$ cat config.mk
export PLATFORM = ihp-sg13g2
export DESIGN_NAME = multicycle_cpu
export DESIGN_NICKNAME = d
export VERILOG_FILES = /design/src/rtl/multicycle_cpu.sv
export SDC_FILE = /design/constraint.sdc
export NUM_CORES = 2
export LEC_CHECK = 0
export BUFFER_PORTS_ARGS = -buffer_cell sg13g2_buf_4
export CORE_MARGIN = 25
export CORE_UTILIZATION = 25
export DETAILED_ROUTE_END_ITERATION = 8
export GPL_TIMING_DRIVEN = 0
export SYNTH_ARGS = -nofsm -noshare
export SYNTH_HDL_FRONTEND = slang
export SYNTH_SLANG_ARGS = --single-unit
$ cat constraint.sdc
create_clock -name clk -period 3.94 [get_ports clk]
set_clock_uncertainty 0.05 [all_clocks]
set_input_delay 0.197 -clock clk [delete_from_list [all_inputs] [get_ports clk]]
set_output_delay 0.197 -clock clk [all_outputs]
set_load 0.005 [all_outputs]
$ cat src/rtl/multicycle_cpu.sv
// Multi-cycle CPU: writable instruction memory, FETCH/DECODE/EXEC/WB sequencing,
// step/run modes and HALT. Define CPU_DBG_EN to add a side-effect-free register read port.
module multicycle_cpu #(
  parameter int DATA_W     = 32,
  parameter int REG_N      = 32,
  parameter int IMEM_DEPTH = 8,
  localparam int PC_W      = $clog2(IMEM_DEPTH)
) (
  input  logic              clk,
  input  logic              rst,
  input  logic              run,
  input  logic              step,
  input  logic              load_we,
  input  logic [PC_W-1:0]   load_addr,
  input  logic [31:0]       load_data,
  output logic              busy,
  output logic              halted,
  output logic [PC_W-1:0]   pc,
  output logic [DATA_W-1:0] result,
  output logic              result_valid,
  output logic [4:0]        wb_rd,
  output logic [15:0]       instr_count
`ifdef CPU_DBG_EN
  ,
  input  logic [4:0]        dbg_raddr,
  output logic [DATA_W-1:0] dbg_rdata
`endif
);

  localparam int SH_W = $clog2(DATA_W);

  localparam logic [2:0] OP_NOOP = 3'b000;
  localparam logic [2:0] OP_HALT = 3'b001;
  localparam logic [2:0] OP_ADD  = 3'b010;
  localparam logic [2:0] OP_SUB  = 3'b011;
  localparam logic [2:0] OP_SHL  = 3'b100;
  localparam logic [2:0] OP_SHR  = 3'b101;
  localparam logic [2:0] OP_ADDI = 3'b110;
  localparam logic [2:0] OP_SUBI = 3'b111;

  typedef enum logic [2:0] {
    ST_IDLE   = 3'd0,
    ST_FETCH  = 3'd1,
    ST_DECODE = 3'd2,
    ST_EXEC   = 3'd3,
    ST_WB     = 3'd4,
    ST_HALT   = 3'd5
  } state_t;

  function automatic logic [DATA_W-1:0] sext5(input logic [4:0] imm);
    return {{(DATA_W-5){imm[4]}}, imm};
  endfunction

  function automatic logic [15:0] sat_inc(input logic [15:0] cnt);
    return (cnt == 16'hFFFF) ? cnt : cnt + 16'd1;
  endfunction

  // Only the decoded fields [31:14] are stored; the low bits carry no meaning.
  logic [17:0]       imem_r [IMEM_DEPTH];
  logic [DATA_W-1:0] rf_r [1:REG_N-1];

  state_t            state_r, state_next_s;
  logic              busy_r, halted_r, busy_next_s;
  logic [PC_W-1:0]   pc_r, pc_inc_s;
  logic [17:0]       ir_r;
  logic [DATA_W-1:0] a_r, b_r, alu_r, alu_s;
  logic [DATA_W-1:0] rd_a_s, rd_b_s, b_sel_s;
  logic [DATA_W-1:0] result_r;
  logic              result_valid_r;
  logic [4:0]        wb_rd_r;
  logic [15:0]       instr_count_r;
  logic [2:0]        op_s;
  logic [4:0]        rd_s, rs1_s, rs2_s;
  logic              unused_load_s;

  assign op_s          = ir_r[17:15];
  assign rd_s          = ir_r[14:10];
  assign rs1_s         = ir_r[9:5];
  assign rs2_s         = ir_r[4:0];
  assign unused_load_s = ^load_data[13:0];

  assign busy         = busy_r;
  assign halted       = halted_r;
  assign pc           = pc_r;
  assign result       = result_r;
  assign result_valid = result_valid_r;
  assign wb_rd        = wb_rd_r;
  assign instr_count  = instr_count_r;

  // Next-state decode; run wins over step, and step outside IDLE is simply dropped.
  always_comb begin
    state_next_s = state_r;
    case (state_r)
      ST_IDLE:   state_next_s = (run || step) ? ST_FETCH : ST_IDLE;
      ST_FETCH:  state_next_s = ST_DECODE;
      ST_DECODE: state_next_s = ST_EXEC;
      ST_EXEC:   state_next_s = (op_s == OP_HALT) ? ST_HALT : ST_WB;
      ST_WB:     state_next_s = run ? ST_FETCH : ST_IDLE;
      ST_HALT:   state_next_s = ST_HALT;
      default:   state_next_s = ST_IDLE;
    endcase
    busy_next_s = (state_next_s == ST_FETCH) || (state_next_s == ST_DECODE) ||
                  (state_next_s == ST_EXEC)  || (state_next_s == ST_WB);
  end

  // State register with busy/halted registered from the next state so they track it exactly.
  always_ff @(posedge clk) begin
    if (rst) begin
      state_r  <= ST_IDLE;
      busy_r   <= 1'b0;
      halted_r <= 1'b0;
    end else begin
      state_r  <= state_next_s;
      busy_r   <= busy_next_s;
      halted_r <= (state_next_s == ST_HALT);
    end
  end

  // Two register-file read ports for the operands; r0 and out-of-range indices read zero.
  always_comb begin
    rd_a_s = {DATA_W{1'b0}};
    rd_b_s = {DATA_W{1'b0}};
    for (int i = 1; i < REG_N; i++) begin
      rd_a_s = (rs1_s == 5'(i)) ? rf_r[i] : rd_a_s;
      rd_b_s = (rs2_s == 5'(i)) ? rf_r[i] : rd_b_s;
    end
    b_sel_s = ((op_s == OP_ADDI) || (op_s == OP_SUBI)) ? sext5(rs2_s) : rd_b_s;
  end

  // ALU; shifts use only the low log2(DATA_W) bits of B.
  always_comb begin
    alu_s = {DATA_W{1'b0}};
    case (op_s)
      OP_ADD, OP_ADDI: alu_s = a_r + b_r;
      OP_SUB, OP_SUBI: alu_s = a_r - b_r;
      OP_SHL:          alu_s = a_r << b_r[SH_W-1:0];
      OP_SHR:          alu_s = a_r >> b_r[SH_W-1:0];
      default:         alu_s = {DATA_W{1'b0}};
    endcase
    pc_inc_s = (pc_r == PC_W'(IMEM_DEPTH - 1)) ? {PC_W{1'b0}} : pc_r + PC_W'(1);
  end

  // Instruction memory load port; reset leaves contents intact.
  always_ff @(posedge clk) begin
    if (!rst && load_we && ((state_r == ST_IDLE) || (state_r == ST_HALT))) begin
      imem_r[load_addr] <= load_data[31:14];
    end
  end

  // Register file write in WB; NOOP and r0 never write.
  always_ff @(posedge clk) begin
    if (rst) begin
      for (int i = 1; i < REG_N; i++) begin
        rf_r[i] <= {DATA_W{1'b0}};
      end
    end else if ((state_r == ST_WB) && (op_s != OP_NOOP)) begin
      for (int i = 1; i < REG_N; i++) begin
        if (rd_s == 5'(i)) begin
          rf_r[i] <= alu_r;
        end
      end
    end
  end

  // Datapath pipeline registers, program counter and retirement bookkeeping.
  always_ff @(posedge clk) begin
    if (rst) begin
      pc_r           <= {PC_W{1'b0}};
      ir_r           <= 18'd0;
      a_r            <= {DATA_W{1'b0}};
      b_r            <= {DATA_W{1'b0}};
      alu_r          <= {DATA_W{1'b0}};
      result_r       <= {DATA_W{1'b0}};
      result_valid_r <= 1'b0;
      wb_rd_r        <= 5'd0;
      instr_count_r  <= 16'd0;
    end else begin
      result_valid_r <= 1'b0;
      case (state_r)
        ST_FETCH: ir_r <= imem_r[pc_r];
        ST_DECODE: begin
          a_r <= rd_a_s;
          b_r <= b_sel_s;
        end
        ST_EXEC: begin
          alu_r <= alu_s;
          if (op_s == OP_HALT) begin
            instr_count_r <= sat_inc(instr_count_r);
          end
        end
        ST_WB: begin
          if (op_s != OP_NOOP) begin
            result_r       <= alu_r;
            wb_rd_r        <= rd_s;
            result_valid_r <= 1'b1;
          end
          pc_r          <= pc_inc_s;
          instr_count_r <= sat_inc(instr_count_r);
        end
        default: ;
      endcase
    end
  end

`ifdef CPU_DBG_EN
  // Debug read port: purely combinational, same zero rules as the operand ports.
  always_comb begin
    dbg_rdata = {DATA_W{1'b0}};
    for (int i = 1; i < REG_N; i++) begin
      dbg_rdata = (dbg_raddr == 5'(i)) ? rf_r[i] : dbg_rdata;
    end
  end
`endif

endmodule
Word level (Yosys, flattened, before mapping)
Memories as Yosys holds them, arrays and structs flattened. A register that Yosys moved wholly into a read port is not among the register bits. Cells that the tools add are included.

Flip-flop bits (word level): 158. Bits in writable memories: 1136. Input bits: 40. Memories kept: 2.

Memory list: rf_r (words 31, width 32, rd ports 31, clocked after memory_dff 0, wr ports 31, line 60) `logic [DATA_W-1:0] rf_r [1:REG_N-1];`; imem_r (words 8, width 18, rd ports 1, clocked after memory_dff 1, wr ports 1, line 59) `logic [17:0] imem_r [IMEM_DEPTH];`.

$add $sub $neg: 4. Equal/unequal tests: 113. Shifts and indexed selects: 2. Mux-type cells: 232. Bitwise operators: 32. Reductions and logical operators: 18.

Operators with widths (number): $mux W32 (94); $eq A5 B5 Y1 const B (48); $mux W1 (132); $pmux W32 S4 (1); $eq A5 B4 Y1 const B (24); $eq A5 B3 Y1 const B (12); $add A32 B32 Y32 (1); $mux W16 (2); $pmux W16 S2 (1); $shl A32 B5 Y32 (1); $shr A32 B5 Y32 (1); $sub A32 B32 Y32 (1); $or A1 B1 Y1 (31); $eq A5 B2 Y1 const B (6); $eq A3 B3 Y1 const B (9); $eq A3 B2 Y1 const B (6); $pmux W3 S6 (1); $add A16 B1 Y16 const B (1); $eq A16 B16 Y1 const B (1); $eq A5 B1 Y1 const B (3); $eq A3 B1 Y1 const B (3); $logic_or A1 B1 Y1 (6); $reduce_or A2 Y1 (3); $reduce_and A2 Y1 (2); other kinds (9) (11).

Depth between registers and ports, before layout
Word-level depth: 33. Depth in mapped cells: 24. Gate-level depth less buffers: 16.

Worst setup path after synthesis
Ideal clock, no wire load.

Path kind: flip-flop to flip-flop. Start point: register b_r[0]. End point: register alu_r[30]. Arrival time: 2763 ps. Required time: 3769 ps. Slack: 1006 ps. Cell stages (with the launch flop): 23. Path buffers: 6. Cells stage by stage: dfrbpq_1 buf_4 nor4_2 buf_4 nand4_1 buf_4 nor3_2 and2_1 buf_2 nor3_1 a21oi_2 a22oi_1 buf_2 nor4_2 nor4_1 nor4_2 a22oi_1 buf_4 nor4_2 o21ai_1 a221oi_1 mux2_1 or3_1.

Longest elaborated chain between the ends: 2.

Ends and longest elaborated chain: start: declaration (line 66) `logic [DATA_W-1:0] a_r, b_r, alu_r, alu_s;`; start signal: assignment (line 171) `b_r <= {DATA_W{1'b0}};`; start signal: assignment (line 183) `b_r <= b_sel_s;`; $sub A32 B32 Y32 (tied with other cells) (line 135) `OP_SUB, OP_SUBI: alu_s = a_r - b_r;`; $pmux W32 S4 (*) (line 133) `case (op_s)`; end signal: assignment (line 172) `alu_r <= {DATA_W{1'b0}};`; end signal: assignment (line 186) `alu_r <= alu_s;`; end: declaration (line 66).

Mark *: on every way between the ends. The rest lies on a longest branch, timed or not. A chain may end at the register's enable or synchronous reset.

Worst setup path in the final report
Start point: register ir_r[4] (read register of imem_r). End point: register b_r[18].

Longest elaborated chain between the ends: 33.

Ends and longest elaborated chain: start: declaration (line 65) `logic [17:0] ir_r;`; $eq A5 B1 Y1 (line 125) `rd_b_s = (rs2_s == 5'(i)) ? rf_r[i] : rd_b_s;`; $mux W32 (31 in a row) (line 125); $mux W32 (*) (line 127) `b_sel_s = ((op_s == OP_ADDI) || (op_s == OP_SUBI)) ? sext5(rs2_s) : rd_b_s;`.

Marks and branches as above.

==> metrics <==
initial antenna violation count 9; Cell Area, Synth 0.1303 sq mm; cell taking the most area after synthesis dfrbpq_1; outcome complete, but fails checks; critical path class reg2reg; Num CTS Buffers 213; routed wire length 667700 um; CTS tree done; Die Area 0.5959 sq mm; post-layout min period between 4000 and 5000 ps; Peak supply drop roughly 11 mV; r2r setup slk -140 ps; ANT nets after route 0; failing checks DRC, fanout limit, setup timing; CP endpoint b_r[18]$_SDFFE_PP0P_; tapcell count 0; Top FF cell, synth dfrbpq_1; Ports slightly below 100; core footprint 0.5181 sq mm; Setup crit start kind register; Area contributors post-synth dfrbpq_1 49%, nand2_1 12%, o21ai_1 8.2%; Tcrit/Tclk final 1.036; largest family of logic cells by synthesized area simple AND/OR/NAND/NOR gates; post-synthesis simple-gate area fraction 0.1977; routability cong. 0.7780; Worst setup startpoint ir_r[4]$_SDFFE_PP0P_; Post-route DRC 624; DR iter-0 viols 18430; complex-gate fraction of the synthesized area 0.1884; Port Buffer Count 63; final net count between 10000 and 15000; Area Overhead vs Synth 20.35%; overall power 0.03417 W; share of post-route cells with drive strength above 1 0.03228; Worst R2R End b_r[18]$_SDFFE_PP0P_; Synthesis Warnings 2; Clock Tree Buf Depth 4; Reg-to-Reg Start ir_r[4]$_SDFFE_PP0P_; final setup fails 3; CTS HTree Levels 5; std cell rows 190; CP max FO 8; cells after synthesis 8533; Clock transition at path regs 30 ps; Pleak 23280 nW; routed vias around 90000; Hold Path Class in2reg; Pre-antenna DRT Iters 9; Hold Fails Final Rpt 0; detailed placement HPWL around 540000 um; worst slew pin tran 1360 ps; CP arrival 4320 ps; worst skew pair latency ~580 ps; Sum Neg Setup Slack -309.3 ps; Initial Util 0.2515; Worst Path Required approximately 4200 ps; global-route wire length before repair 841300 um; commonest non-fill, non-tap cell in the layout nand2_1; mux cell area share after synthesis 0.04741; Max Slew Vio Count 0; final core occ 0.3026; most frequent cells in the layout 2192 x nand2_1, 1768 x buf_1, 1312 x dfrbpq_1, 1312 x tiehi, 1178 x o21ai_1; count of cell types in the netlist 36; Pwr Density 217.9 mW/mm^2; top cell type's share of synthesized area 0.4934; pin count of the biggest net entering global routing 17; reg2reg path depth 15; average vias per placed instance ~8.1; total grt overflow 0; f_max roughly 240 MHz; DIE HEIGHT 771.9 um; final setup margin -142.0 ps; max-fanout violation count 2; clock sink count 1312; CP endpoint kind register; register bit total from synthesis 1312; Root Buffer buf_16; number of global-route vias before repair between 70000 and 80000; Seq/Total Area, Yosys 0.4934; total track usage 0.1361; Max Cap Viol 0; DIE WIDTH between 700 and 800 um; Routed WL per cell just over 60 um; Post-Syn Area per Cell ~15 sq um; area share of xor/xnor cells in the synthesized design 0.01148; Slew HR 0.4577
## how the worst min path moves through the flow
| stage | startpoint | endpoint | depth (start not counted) |
|---|---|---|---|
| 2_1_floorplan | rf_r[0][1001]$_SDFFCE_PN0P_ | rf_r[0][1001]$_SDFFCE_PN0P_ | 2 |
| 6_report | load_addr[1] | imem_r[2][0]$_DFFE_PP_ | 4 |
| 4_1_cts | load_addr[1] | imem_r[2][0]$_DFFE_PP_ | 4 |
| 5_1_grt | load_addr[1] | imem_r[2][0]$_DFFE_PP_ | 4 |
| 3_5_place_dp | result[14]$_SDFFE_PP0P_ | result[14]$_SDFFE_PP0P_ | 2 |
| 3_3_place_gp | rf_r[0][176]$_SDFFCE_PN0P_ | rf_r[0][176]$_SDFFCE_PN0P_ | 2 |
## cell usage after synthesis (44+ instances only)
cell / count
nand2_1: 2192
dfrbpq_1: 1312
o21ai_1: 1178
buf_1: 995
a22oi_1: 985
nor2_1: 390
nand4_1: 262
a21oi_1: 251
mux2_1: 248
nor4_1: 86
xnor2_1: 85
nor3_1: 80
nand3_1: 71
inv_1: 58
a221oi_1: 47
nand2b_1: 47
mux4_1: 44
## stage by stage
step	std cells	setup WS (ps)	instance area, sq um	hold WS, ps
floorplan	9844	1006	139800	233.0
global placement	9907	317.9	140700	243.3
detailed placement	10682	69.54	146400	246.4
CTS	10921	69.44	156600	16.95
global route	10941	-25.39	156800	43.01
finish	10947	-142.0	156800	94.12
## sequential cells by signal, indices dropped and copies added (netlist names)
signal / cells
result: 32
ir_r: 18
busy: 1
instr_count: 16
alu_r: 32
rf_r: 992
result_valid: 1
pc: 3
halted: 1
state_r: 3
a_r: 32
wb_rd: 5
b_r: 32
imem_r: 144
## critical path, stage by stage (launching register included)
cell and delay (ps):
dfrbpq_1 170, buf_1 170, buf_1 220, buf_1 220, nor2_1 70, nand2_1 110, nor2_1 60, buf_1 150
buf_1 360, buf_1 540, a22oi_1 200, nand4_1 150, nor4_1 1050, nor3_1 150, a21oi_1 110, nor2_1 50
## per-layer routing
layer / part of all wire / wire, um / global-route usage
Metal3: 0.39 / 258500 / 0.2117
Metal4: 0.19 / 126200 / 0.07164
Metal5: 0.12 / 78080 / 0.03769
Metal2: 0.31 / 204900 / 0.2272
## final cells by class
class / count / area, sq um
inverter: 59 / 323.0
multi-input combinational: 6129 / 58040
clock buffer: 217 / 9843
antenna: 12 / 65.32
sequential: 1312 / 64270
tie: 1312 / 9522
buffer: 1031 / 7700
fill: 34370 / 361300
timing repair buffer: 875 / 7044
## cells by family (layout without fill, tap and decap cells)
| family | after synthesis | in the layout |
|---|---|---|
| compound gates | 2477 | 2477 |
| xor+xnor | 103 | 103 |
| buf+inv | 1091 | 2182 |
| flops | 1312 | 1312 |
| mux | 292 | 292 |
| other cells | 1 | 1324 |
| simple gates | 3257 | 3257 |
## power by group
part	switching [W]	internal [W]	total, W
combinational	0.00203	0.000865	0.00289
sequential	0.000151	0.0187	0.0188
clock	0.00440	0.00802	0.0124
## timing repair
action / 4_1_cts / 5_1_grt
endpoints found under the hold margin: 148 / 0
hold buffers: 22 / 0
endpoints found under the setup margin: 0 / 4
gates resized for setup: 0 / 20
setup buffers: 0 / 15
Note: power is estimated with default switching activity, not from simulation.
